<file path="config.mk">
export PLATFORM = asap7
export DESIGN_NAME = ikaopm_write_scheduler
export DESIGN_NICKNAME = d
export VERILOG_FILES = /design/src/rtl/ikaopm_pkg.sv /design/src/rtl/ikaopm_busy_counter.sv /design/src/rtl/ikaopm_write_scheduler.sv
export SDC_FILE = /design/constraint.sdc
export NUM_CORES = 1
export LEC_CHECK = 0
export ABC_CLOCK_PERIOD_IN_PS = 510
export BUFFER_PORTS_ARGS = -buffer_cell BUFx3_ASAP7_75t_R
export CAP_MARGIN = 10
export CORE_MARGIN = 2
export CORE_UTILIZATION = 50
export CORNER = TC
export CTS_BUF_LIST = BUFx4_ASAP7_75t_R BUFx8_ASAP7_75t_R
export CTS_CLUSTER_DIAMETER = 10
export CTS_CLUSTER_SIZE = 40
export DETAILED_ROUTE_END_ITERATION = 8
export MAX_ROUTING_LAYER = M5
export PLACE_DENSITY = 0.86
export SLEW_MARGIN = 20
export SYNTH_ARGS = -nofsm -noshare
export SYNTH_HDL_FRONTEND = slang
export SYNTH_SLANG_ARGS = --single-unit
</file>
<file path="constraint.sdc">
# times in ps, capacitances in fF
create_clock -name i_EMUCLK -period 510 [get_ports i_EMUCLK]
set_clock_uncertainty 15 [all_clocks]
set_input_delay 102 -clock i_EMUCLK [delete_from_list [all_inputs] [get_ports i_EMUCLK]]
set_output_delay 102 -clock i_EMUCLK [all_outputs]
set_load 1 [all_outputs]
</file>
<file path="src/rtl/ikaopm_pkg.sv">
// Shared definitions for the OPM host write scheduler.
//   state_t     : scheduler FSM states
//   SLOT_W      : width of the broadcast slot index
//   FRAME_SLOTS : number of slots in one timing-generator frame
//   BUSY_W      : width of the host busy counter
package ikaopm_pkg;

    localparam int SLOT_W      = 5;
    localparam int FRAME_SLOTS = 32;
    localparam int BUSY_W      = 8;

    localparam logic [SLOT_W-1:0] LAST_SLOT = SLOT_W'(FRAME_SLOTS - 1);

    typedef enum logic [1:0] {
        IDLE      = 2'd0,
        WAIT_SYNC = 2'd1,
        BCAST     = 2'd2
    } state_t;

endpackage

</file>
<file path="src/rtl/ikaopm_busy_counter.sv">
// Host busy-flag down-counter.
//   i_EMUCLK : master clock
//   i_RST    : synchronous active-high reset
//   load     : reload counter with LOAD_VALUE (takes priority over dec)
//   dec      : decrement by one while nonzero
//   hold     : force busy high regardless of the count
//   busy     : count nonzero, or hold asserted
module ikaopm_busy_counter
    import ikaopm_pkg::*;
#(
    parameter int LOAD_VALUE = 64
) (
    input  logic i_EMUCLK,
    input  logic i_RST,
    input  logic load,
    input  logic dec,
    input  logic hold,
    output logic busy
);

    logic [BUSY_W-1:0] cnt;

    always_ff @(posedge i_EMUCLK) begin
        if (i_RST) begin
            cnt <= '0;
        end else if (load) begin
            cnt <= BUSY_W'(LOAD_VALUE);
        end else if (dec && (cnt != '0)) begin
            cnt <= cnt - 1'b1;
        end
    end

    assign busy = (cnt != '0) | hold;

endmodule

</file>
<file path="src/rtl/ikaopm_write_scheduler.sv">
// Host-side register write scheduler for the OPM core. Captures host
// address/data writes, raises busy, waits for a frame boundary and then
// broadcasts the committed address/data pair for one full 32-slot frame.
//
//   i_EMUCLK       : master clock
//   i_RST          : synchronous active-high reset
//   i_phi1_NCEN_n  : phi1 clock enable, active low; sequencing ticks
//   i_CYCLE_31     : frame-boundary marker from the timing generator
//   i_WR, i_A0     : host write strobe; A0=0 address, A0=1 data
//   i_DIN          : host write data
//   o_BUSY         : host busy flag
//   o_REG_WR       : register write broadcast active
//   o_REG_ADDR     : committed register address
//   o_REG_DATA     : committed register data
//   o_SLOT         : broadcast slot index (0 outside broadcast)
//   o_OVERRUN      : sticky, data write seen while busy
//
// state     | meaning
// ----------+------------------------------------------------------
// IDLE      | nothing pending, register write path quiet
// WAIT_SYNC | data committed, waiting for a phi1 tick with CYCLE_31
// BCAST     | driving o_REG_WR for slots 0..31, one per phi1 tick
module ikaopm_write_scheduler
    import ikaopm_pkg::*;
#(
    parameter int BUSY_CYCLES          = 64,
    parameter bit RESTART_ON_OVERWRITE = 1'b1
) (
    input  logic              i_EMUCLK,
    input  logic              i_RST,
    input  logic              i_phi1_NCEN_n,
    input  logic              i_CYCLE_31,
    input  logic              i_WR,
    input  logic              i_A0,
    input  logic [7:0]        i_DIN,
    output logic              o_BUSY,
    output logic              o_REG_WR,
    output logic [7:0]        o_REG_ADDR,
    output logic [7:0]        o_REG_DATA,
    output logic [SLOT_W-1:0] o_SLOT,
    output logic              o_OVERRUN
);

    state_t            state, state_nxt;
    logic [SLOT_W-1:0] slot, slot_nxt;
    logic [7:0]        pend_addr;

    logic phi1_tick;
    logic addr_wr;
    logic data_wr;
    logic accept;

    assign phi1_tick = ~i_phi1_NCEN_n;
    assign addr_wr   = i_WR & ~i_A0;
    assign data_wr   = i_WR &  i_A0;
    // A data write while busy only restarts the sequence when enabled.
    assign accept    = data_wr & (~o_BUSY | RESTART_ON_OVERWRITE);

    // Busy stays up through the whole broadcast even if the count runs out.
    ikaopm_busy_counter #(
        .LOAD_VALUE (BUSY_CYCLES)
    ) u_busy (
        .i_EMUCLK (i_EMUCLK),
        .i_RST    (i_RST),
        .load     (accept),
        .dec      (phi1_tick),
        .hold     (state == BCAST),
        .busy     (o_BUSY)
    );

    always_ff @(posedge i_EMUCLK) begin
        if (i_RST) begin
            state <= IDLE;
            slot  <= '0;
        end else begin
            state <= state_nxt;
            slot  <= slot_nxt;
        end
    end

    // An accepted data write overrides any phi1-driven transition on the same edge.
    always_comb begin
        state_nxt = state;
        slot_nxt  = slot;
        if (accept) begin
            state_nxt = WAIT_SYNC;
            slot_nxt  = '0;
        end else if (phi1_tick) begin
            case (state)
                WAIT_SYNC: begin
                    if (i_CYCLE_31) begin
                        state_nxt = BCAST;
                        slot_nxt  = '0;
                    end
                end
                BCAST: begin
                    if (slot == LAST_SLOT) begin
                        state_nxt = IDLE;
                        slot_nxt  = '0;
                    end else begin
                        slot_nxt  = slot + 1'b1;
                    end
                end
                default: begin
                end
            endcase
        end
    end

    always_ff @(posedge i_EMUCLK) begin
        if (i_RST) begin
            pend_addr  <= '0;
            o_REG_ADDR <= '0;
            o_REG_DATA <= '0;
            o_OVERRUN  <= 1'b0;
        end else begin
            if (addr_wr) begin
                pend_addr <= i_DIN;
            end
            if (accept) begin
                o_REG_ADDR <= pend_addr;
                o_REG_DATA <= i_DIN;
            end
            if (data_wr && o_BUSY) begin
                o_OVERRUN <= 1'b1;
            end
        end
    end

    assign o_REG_WR = (state == BCAST);
    assign o_SLOT   = (state == BCAST) ? slot : '0;

endmodule

</file>
==> flow_summary_export.csv, run 1 <==
group,metric,value,unit
status,outcome,"completed",
power_and_ir_drop,pwr-share-comb,0.269,
setup_path,path_max_fanout,7,
synthesis,yosysUniqueCellTypes,29,
synthesis,ys_ff_latch,40,
place,place.gp.congestion,0.575,
power_and_ir_drop,internal-power,0.000158,W
global_routing,grt_most_used_layer,"M2",
cts,cts_htree_levels,2,
synthesis,synth-simple-area-share,0.199,
setup_path,critPathMaxStageDelay,67,ps
synthesis,synth_area_leaders,"DFFHQNx1 (44%), OA211x2 (11%), NAND2x1 (7.3%)",
cts,cts-buffers-inserted,5,
place,dp_cells,284,
floorplan,ios,38,
setup_path,reg2regPathDepth,4,
sta,setup_violations,0,
routing,wl,459,um
sta,finalHoldViolCount,0,
sta,rsz0062_at_grt,"no",
setup_path,cp-start-kind,"register",
cts,clk_latency,57,ps
power_and_ir_drop,pwr-share-clk,0.238,
sta,max_slew_margin,0.527,
sta,tns,0,ps
cts,clock_sinks,40,
synthesis,synth_comb_area_leader,"compound AO/OA/AOI/OAI gates",
routing,vias,1798,
synthesis,synth_top_cell_by_area,"DFFHQNx1",
cts,cts_tree,"built",
cells_and_area,syn_to_final_growth,17.2,%
setup_path,crit_slowest_cell,"DFFHQNx1",
power_and_ir_drop,power.net_switching,0.0000652,W
floorplan,dieArea,127,sq um
flow_run,drv_cap,0,
sta,timing_worst_slew_pin_value,151,ps
floorplan,die_y,11.3,um
synthesis,synth_compound_area_frac,0.248,
place,io_buffers,37,
cells_and_area,final_cells,292,
setup_path,critPathArrivalTime,244,ps
setup_path,worst_r2r_startpoint,"u_busy.cnt[2]$_SDFFE_PP0P_",
sta,fmax,2770,MHz
global_routing,grt_pass1_vias,1717,
cts,ctsRootBufferMaster,"BUFx4",
global_routing,grt_max_degree,37,
min_path,hold_path_class,"register to register",
routing,wire_per_inst,1.57,um
synthesis,syn_area,26.4,sq um
cts,cts_setup_buffers,0,
global_routing,grt_pass1_wl,749,um
setup_path,cp-endpoint,"o_SLOT[1]",
setup_path,r2r-end,"u_busy.cnt[6]$_SDFFE_PP0P_",
setup_path,crit_path_end_kind,"output port",
setup_path,crit_type,"register to output port",
routing,drt_iter0_markers,70,
global_routing,grt_use_m2,0.0920,
routing,firstDrtPassIters,2,
global_routing,global_route.usage.m3,0.0809,
place,dp_hpwl,348,um
synthesis,yosysSeqAreaShare,0.442,
power_and_ir_drop,seq_power_share,0.494,
cts,clock_path_buffers,2,
power_and_ir_drop,swShare,0.291,
setup_path,required,393,ps
global_routing,use_m4,0.0279,
power_and_ir_drop,total_power,0.000224,W
global_routing,grt.total_usage,0.0594,
synthesis,synth_top_area_frac,0.442,
cts,ctsResizeCount,0,
power_and_ir_drop,leakage,26.8,nW
cells_and_area,antenna_cells,0,
sta,period_share,0.709,
floorplan,dieWidth,11.3,um
setup_path,cp-startpoint,"state[1]$_SDFFE_PP0P_",
cells_and_area,layout.nets,253,
synthesis,synth_xor_area_frac,0.0121,
cts,ctsHoldBuffers,0,
synthesis,synth-adder-area-share,0,
floorplan,rows,26,
power_and_ir_drop,p_per_area,7230,nW/um^2
synthesis,yosys_warnings,1,
global_routing,grt.overflow.total,0,
floorplan,start_util,0.524,
sta,finalCriticalPeriod,361,ps
cts,clk_pin_slew,25,ps
setup_path,r2r_setup_slack,257,ps
synthesis,synth.net_count,219,
setup_path,crit_chain,"INVx1 -> NAND2x1 -> NOR2x1 -> BUFx3",
sta,slew_viol_final,0,
routing,drc,0,
synthesis,synth_area_per_cell,0.129,sq um
synthesis,synth_cells,205,
routing,postRouteAntennaNets,0,
cells_and_area,layout-drive-gt1-share,0.371,
power_and_ir_drop,ir_worst_vdd,1750,uV
routing,vias_per_cell,6.16,
floorplan,coreArea,50.4,sq um
cell usage after synthesis:
| cell | n |
|---|---|
| NAND2x1 | 22 |
| OR3x1 | 4 |
| AOI221x1 | 1 |
| AOI211x1 | 3 |
| OR4x1 | 3 |
| BUFx2 | 5 |
| AO21x1 | 15 |
| OAI21x1 | 2 |
| INVx1 | 38 |
| AND4x2 | 2 |
| AND3x1 | 7 |
| XNOR2x2 | 1 |
| AO221x1 | 1 |
| NAND3x1 | 1 |
| AND2x2 | 6 |
| BUFx3 | 2 |
| AOI21x1 | 5 |
| OA211x2 | 26 |
| XOR2x2 | 1 |
| AND3x2 | 1 |
| BUFx4 | 1 |
| AND4x1 | 2 |
| BUFx6f | 1 |
| OR2x2 | 1 |
| DFFHQNx1 | 40 |
| NOR2x1 | 7 |
| OA21x2 | 5 |
| NAND2x2 | 1 |
| BUFx8 | 1 |
cell families (layout without fill, tap and decap cells):
| kind of cell | after synthesis | in the layout |
|---|---|---|
| compound gates | 58 | 58 |
| simple gates | 57 | 57 |
| buf+inv | 48 | 83 |
| flops | 40 | 40 |
| xor+xnor | 2 | 2 |
through the flow:
stage                     area, sq um   util  worst slack [ps]  hold WS (ps)
after global routing             31.0  0.614               139          38.8
after global placement           30.2  0.599               167          37.8
final                            31.0  0.614               149          37.6
after CTS                        31.0  0.614               150          38.0
after floorplan                  26.4      -               228          36.0
after detailed placement         30.2  0.599               165          38.2
area by class of cell:
class / count / area [sq um]
Clock inverter: 2 / 0.131
Clock buffer: 6 / 0.612
Timing Repair Buffer: 37 / 3.24
Multi-Input combinational cell: 117 / 12.1
Inverter: 38 / 1.66
Tap cell: 52 / 1.52
Sequential cell: 40 / 11.7
Fill cell: 260 / 19.5
worst max-delay path, delay by kind of cell (launching register included):
kind,cells,cell delay [ps]
buffers and inverters,2,50
DFF,1,67
and+or+nand+nor,2,69
power by group through the flow:
stage               clock network (W)  registers, W  logic [W]
floorplan                           0      0.000113  0.0000480
finish                      0.0000532      0.000110  0.0000601
CTS                         0.0000531      0.000110  0.0000606
global placement                    0      0.000114  0.0000598
global route                0.0000561      0.000111  0.0000633
detailed placement                  0      0.000114  0.0000604
placed cells by master, fill, tap and decap left out:
cell / synthesis / routed
AND2x2: 6 / 6
AND3x1: 7 / 7
AND3x2: 1 / 1
AND4x1: 2 / 2
AND4x2: 2 / 2
AO21x1: 15 / 15
AO221x1: 1 / 1
AOI211x1: 3 / 3
AOI21x1: 5 / 5
AOI221x1: 1 / 1
BUFx3: 2 / 37
BUFx4: 1 / 6
DFFHQNx1: 40 / 40
INVx1: 38 / 38
INVx2: 0 / 1
INVx3: 0 / 1
NAND2x1: 22 / 22
NAND2x2: 1 / 1
NAND3x1: 1 / 1
NOR2x1: 7 / 7
OA211x2: 26 / 26
OA21x2: 5 / 5
OAI21x1: 2 / 2
OR2x2: 1 / 1
OR3x1: 4 / 4
OR4x1: 3 / 3
XNOR2x2: 1 / 1
XOR2x2: 1 / 1
worst min path at each step:
stage                      startpoint                endpoint  depth (start not counted)  slack [ps]
2_1_floorplan  o_OVERRUN$_SDFFE_PP0P_  o_OVERRUN$_SDFFE_PP0P_                          1          36
3_3_place_gp   o_OVERRUN$_SDFFE_PP0P_  o_OVERRUN$_SDFFE_PP0P_                          1          38
3_5_place_dp   o_OVERRUN$_SDFFE_PP0P_  o_OVERRUN$_SDFFE_PP0P_                          1          38
4_1_cts        o_OVERRUN$_SDFFE_PP0P_  o_OVERRUN$_SDFFE_PP0P_                          1          38
5_1_grt                         i_RST  o_OVERRUN$_SDFFE_PP0P_                          2          39
6_report       o_OVERRUN$_SDFFE_PP0P_  o_OVERRUN$_SDFFE_PP0P_                          1          38
routing by layer:
metal  vias to the layer above  routed length [um]
M1                         752                   -
M2                         917                 176
M3                         100                 200
M4                          29                  47
M5                           0                  35
M6                           0                   0
M7                           -                   0
sequential cells by signal (all words and copies together), names as in the netlist:
name,count
o_OVERRUN,1
o_REG_ADDR,8
o_REG_DATA,8
pend_addr,8
slot,5
state,2
u_busy.cnt,8
Power figures use the tool's default switching activity.
==> run 2, diff against run 1 <==
--- a/config.mk
+++ b/config.mk
@@ -5,7 +5,7 @@
 export SDC_FILE = /design/constraint.sdc
 export NUM_CORES = 1
 export LEC_CHECK = 0
-export ABC_CLOCK_PERIOD_IN_PS = 510
+export ABC_CLOCK_PERIOD_IN_PS = 330
 export BUFFER_PORTS_ARGS = -buffer_cell BUFx3_ASAP7_75t_R
 export CAP_MARGIN = 10
 export CORE_MARGIN = 2
@@ -16,7 +16,7 @@
 export CTS_CLUSTER_SIZE = 40
 export DETAILED_ROUTE_END_ITERATION = 8
 export MAX_ROUTING_LAYER = M5
-export PLACE_DENSITY = 0.86
+export PLACE_DENSITY = 0.89
 export SLEW_MARGIN = 20
 export SYNTH_ARGS = -nofsm -noshare
 export SYNTH_HDL_FRONTEND = slang
==> constraint.sdc (replaced) <==
# times in ps, capacitances in fF
create_clock -name i_EMUCLK -period 330 [get_ports i_EMUCLK]
set_clock_uncertainty 15 [all_clocks]
set_input_delay 66 -clock i_EMUCLK [delete_from_list [all_inputs] [get_ports i_EMUCLK]]
set_output_delay 66 -clock i_EMUCLK [all_outputs]
set_load 1 [all_outputs]
==> run 2 against run 1 <==
Against the previous run: setup slack got worse by 140 ps; highest routed layer unchanged; global-route usage rose by 0.48 points; non-clock buffer count rose by 3; critical endpoint is now o_BUSY; largest power group unchanged; wire length rose by 6.5%.
==> flow_summary_export.csv, run 2 (synthesized netlist as in run 1, its figures left out) <==
group,metric,value,unit
setup_path,critPathArrivalTime,240,ps
flow_run,drv_cap,0,
sta,fmax,3120,MHz
cells_and_area,finalInstanceArea,31.2,sq um
routing,wl_m4,47,um
power_and_ir_drop,p_per_area,11000,nW/um^2
setup_path,required,249,ps
cells_and_area,syn_to_final_growth,18.0,%
sta,slew_viol_final,0,
routing,wl,489,um
setup_path,path_max_fanout,5,
routing,drt_iter0_markers,57,
global_routing,grt_max_degree,26,
cells_and_area,layout_common_cells,"BUFx3 (40), DFFHQNx1 (40), INVx1 (38), OA211x2 (26), NAND2x1 (21)",
place,io_buffers,37,
floorplan,start_util,0.524,
cts,cts_tree,"built",
setup_path,cp-start-kind,"register",
place,place_ws,73.8,ps
sta,setup_violations,0,
cts,cts-buffers-inserted,5,
routing,postRouteAntennaNets,0,
floorplan,coreArea,50.4,sq um
sta,rsz0062_at_grt,"no",
cells_and_area,fin_util,0.619,
sta,period_share,0.972,
routing,m2Wirelength,181,um
setup_path,crit_type,"register to output port",
place,dp_cells,287,
sta,tns,0,ps
cts,clk_latency,56,ps
cts,ctsHoldBuffers,0,
power_and_ir_drop,leakage,27.1,nW
floorplan,die_y,11.3,um
place,place.gp.congestion,0.603,
routing,highest-signal-layer,"M5",
cts,clock_sinks,40,
cells_and_area,antenna_cells,0,
min_path,hold_path_class,"input port to register",
global_routing,grt.total_usage,0.0642,
sta,finalCriticalPeriod,321,ps
routing,wire_per_inst,1.66,um
cells_and_area,final_cells,294,
sta,fin_ws,9.34,ps
status,outcome,"completed",
cts,clock_path_buffers,2,
routing,firstDrtPassIters,3,
floorplan,rows,26,
global_routing,grt_pass1_vias,1776,
cts,clk_pin_slew,25,ps
cts,cts_setup_buffers,0,
cells_and_area,fillCellCount,259,
routing,vias_per_cell,6.16,
routing,drc,0,
cells_and_area,layout-drive-gt1-share,0.380,
floorplan,ios,38,
sta,max_slew_margin,0.784,
place,dp_hpwl,379,um
floorplan,dieArea,127,sq um
place,place_area,30.5,sq um
floorplan,dieWidth,11.3,um
routing,vias,1811,
cells_and_area,layout.nets,256,
setup_path,crit_path_end_kind,"output port",
sta,finalHoldViolCount,0,
cts,ctsRootBufferMaster,"BUFx4",
routing,wl_m3,236,um
cts,cts_htree_levels,2,
power_and_ir_drop,ir_worst_vdd,2840,uV
global_routing,grt_pass1_wl,800,um
sta,timing_worst_slew_pin_value,69.0,ps
global_routing,grt.overflow.total,0,
[run 2: layer usage]
layer  global-route usage  up-vias
M5                 0.0191        0
M7                      -        -
M2                 0.0948      945
M6                      -        0
M3                 0.0953       80
M1                      -      757
M4                 0.0327       29
[run 2: path summary, 6_finish.rpt]
path,start,endpoint,slack (ps),cells past startpoint
hold reg to reg,o_OVERRUN$_SDFFE_PP0P_,o_OVERRUN$_SDFFE_PP0P_,38,1
hold / removal,i_RST,state[0]$_SDFFE_PP0P_,3,2
setup / recovery,u_busy.cnt[4]$_SDFFE_PP0P_,o_BUSY,9,4
setup reg to reg,state[1]$_SDFFE_PP0P_,slot[4]$_SDFFE_PP0P_,76,4
[run 2: layout make-up]
type,count,area (sq um),area share
clock buffer,5,0.510,0.0164
tap,52,1.52,0.0486
multi-input combinational,117,12.2,0.391
inverter,38,1.66,0.0533
sequential,40,11.7,0.374
clock inverter,2,0.146,0.00468
timing repair buffer,40,3.50,0.112
[run 2: worst max-delay path: stages (launching register included)]
cell and delay [ps]:
DFFHQNx1 73, AND4x1 49, AND2x2 32, NAND2x1 10, BUFx3 19
[run 2: repair_timing]
action | CTS | global route
gates resized for setup | 0 | 1
endpoints found under the setup margin | 0 | 3
hold endpoints to repair | 0 | 0
[run 2: stage by stage]
| stage | hold WS, ps | power [W] |
|---|---|---|
| after floorplan | 36.0 | 0.000250 |
| after global placement | 38.4 | 0.000269 |
| after detailed placement | 38.5 | 0.000270 |
| after CTS | 2.71 | 0.000343 |
| after global routing | 1.24 | 0.000352 |
| final | 2.99 | 0.000342 |
[run 2: power by group]
part	switching, W	internal (W)
Sequential	0.00000967	0.000161
Combinational	0.0000447	0.0000496
Clock	0.0000471	0.0000301
Total	0.000101	0.000241
==> run 3, diff against run 2 <==
--- a/config.mk
+++ b/config.mk
@@ -8,7 +8,7 @@
 export ABC_CLOCK_PERIOD_IN_PS = 330
 export BUFFER_PORTS_ARGS = -buffer_cell BUFx3_ASAP7_75t_R
 export CAP_MARGIN = 10
-export CORE_MARGIN = 2
+export CORE_MARGIN = 1
 export CORE_UTILIZATION = 50
 export CORNER = TC
 export CTS_BUF_LIST = BUFx4_ASAP7_75t_R BUFx8_ASAP7_75t_R
==> run 3 against run 2 <==
Against the previous run: final cell count unchanged; via count increased by 0.94%; sequential power hardly changed; critical path type unchanged; clock-buffer cell count increased by 3; flip-flop and latch count unchanged; core utilization is 0.17 points lower.
==> flow_summary_export.csv, run 3 (synthesized netlist as in run 1, its figures left out) <==
group,metric,value,unit
cells_and_area,layout.nets,255,
floorplan,ios,38,
setup_path,path_max_fanout,5,
floorplan,start_util,0.520,
floorplan,rows,26,
setup_path,critPathArrivalTime,235,ps
global_routing,grt_pass1_wl,739,um
place,dp_cells,286,
routing,vias_per_cell,6.22,
cells_and_area,fillCellCount,293,
setup_path,crit_path_end_kind,"output port",
setup_path,r2r_setup_slack,75,ps
cells_and_area,layout-drive-gt1-share,0.380,
routing,postRouteAntennaNets,0,
floorplan,dieArea,85.9,sq um
routing,drc,0,
sta,fmax,3170,MHz
place,place_ws,71.8,ps
sta,timing_worst_slew_pin_value,102,ps
status,outcome,"completed",
flow_run,drv_cap,0,
min_path,hold_path_class,"input port to register",
sta,rsz0062_at_grt,"no",
cells_and_area,layout_common_cells,"DFFHQNx1 (40), BUFx3 (39), INVx1 (38), OA211x2 (26), NAND2x1 (21)",
floorplan,die_y,9.27,um
global_routing,grt.overflow.total,0,
global_routing,grt_pass1_vias,1743,
setup_path,crit_type,"register to output port",
routing,firstDrtPassIters,3,
cells_and_area,final_common_cell,"DFFHQNx1",
routing,vias,1828,
cts,cts-buffers-inserted,5,
routing,wl,442,um
routing,drt_iter0_markers,38,
routing,wire_per_inst,1.50,um
global_routing,grt_max_degree,33,
routing,wl_m4,27,um
cts,clk_latency,55,ps
cts,cts_tree,"built",
power_and_ir_drop,leakage,27.3,nW
place,place.gp.congestion,0.570,
floorplan,coreArea,50.8,sq um
cts,cts_htree_levels,2,
sta,tns,0,ps
routing,wl_m3,213,um
setup_path,cp-start-kind,"register",
cells_and_area,finalInstanceArea,31.3,sq um
cells_and_area,syn_to_final_growth,18.6,%
sta,setup_violations,0,
power_and_ir_drop,p_per_area,11400,nW/um^2
cts,clock_path_buffers,2,
cts,clock_sinks,40,
place,dp_hpwl,328,um
setup_path,required,249,ps
floorplan,dieWidth,9.27,um
routing,m2Wirelength,177,um
cts,ctsHoldBuffers,0,
cts,ctsRootBufferMaster,"BUFx4",
global_routing,grt.total_usage,0.0857,
sta,slew_viol_final,0,
cts,clk_pin_slew,23,ps
sta,finalHoldViolCount,0,
place,place_area,30.4,sq um
cells_and_area,antenna_cells,0,
sta,period_share,0.957,
cells_and_area,final_cells,294,
sta,finalCriticalPeriod,316,ps
power_and_ir_drop,ir_worst_vdd,2650,uV
sta,fin_ws,14.4,ps
sta,max_slew_margin,0.681,
place,io_buffers,37,
run 3: stage by stage:
step,power [W],hold slack (ps),utilization
6_report,0.000357,3.90,0.617
5_1_grt,0.000367,1.99,0.617
4_1_cts,0.000358,3.10,0.616
3_5_place_dp,0.000270,40.3,0.598
3_3_place_gp,0.000269,39.5,0.598
2_1_floorplan,0.000250,36.0,-
run 3: timing repair:
| action | in CTS | in global routing |
|---|---|---|
| endpoints found under the hold margin | 0 | 0 |
| setup endpoints to repair | 0 | 4 |
| setup buffers | 0 | 0 |
| gates resized for setup | 0 | 1 |
run 3: where the power goes:
group          switching (W)  internal (W)  leakage (nW)  total (W)
Clock              0.0000443     0.0000481          1.07  0.0000924
Combinational      0.0000442     0.0000494          17.3  0.0000936
Sequential        0.00000974      0.000161          8.95   0.000171
run 3: worst paths after layout:
kind,from,endpoint,depth (start not counted)
min,i_RST,state[0]$_SDFFE_PP0P_,2
max,u_busy.cnt[4]$_SDFFE_PP0P_,o_BUSY,4
min reg2reg,o_OVERRUN$_SDFFE_PP0P_,o_OVERRUN$_SDFFE_PP0P_,1
max reg2reg,state[1]$_SDFFE_PP0P_,slot[4]$_SDFFE_PP0P_,4
run 3: per-layer routing:
| layer | track usage | part of all wire | up-vias |
|---|---|---|---|
| M1 | - | - | 756 |
| M2 | 0.140 | 0.40 | 964 |
| M7 | - | 0 | - |
| M3 | 0.125 | 0.48 | 84 |
| M5 | 0.0306 | 0.054 | 0 |
| M4 | 0.0274 | 0.061 | 24 |
| M6 | - | 0 | 0 |
run 3: cell type report:
type                            instances  area (sq um)  share of cell area
Clock buffer                            8         0.889              0.0284
Inverter                               38          1.66              0.0530
Multi-Input combinational cell        117          12.2               0.389
Sequential cell                        40          11.7               0.372
Tap cell                               52          1.52              0.0484
Timing Repair Buffer                   39          3.41               0.109
run 3: worst max-delay path: stages, from the launching register on:
cell and delay (ps):
DFFHQNx1 71, AND4x1 47, AND2x2 32, NAND2x1 10, BUFx3 19
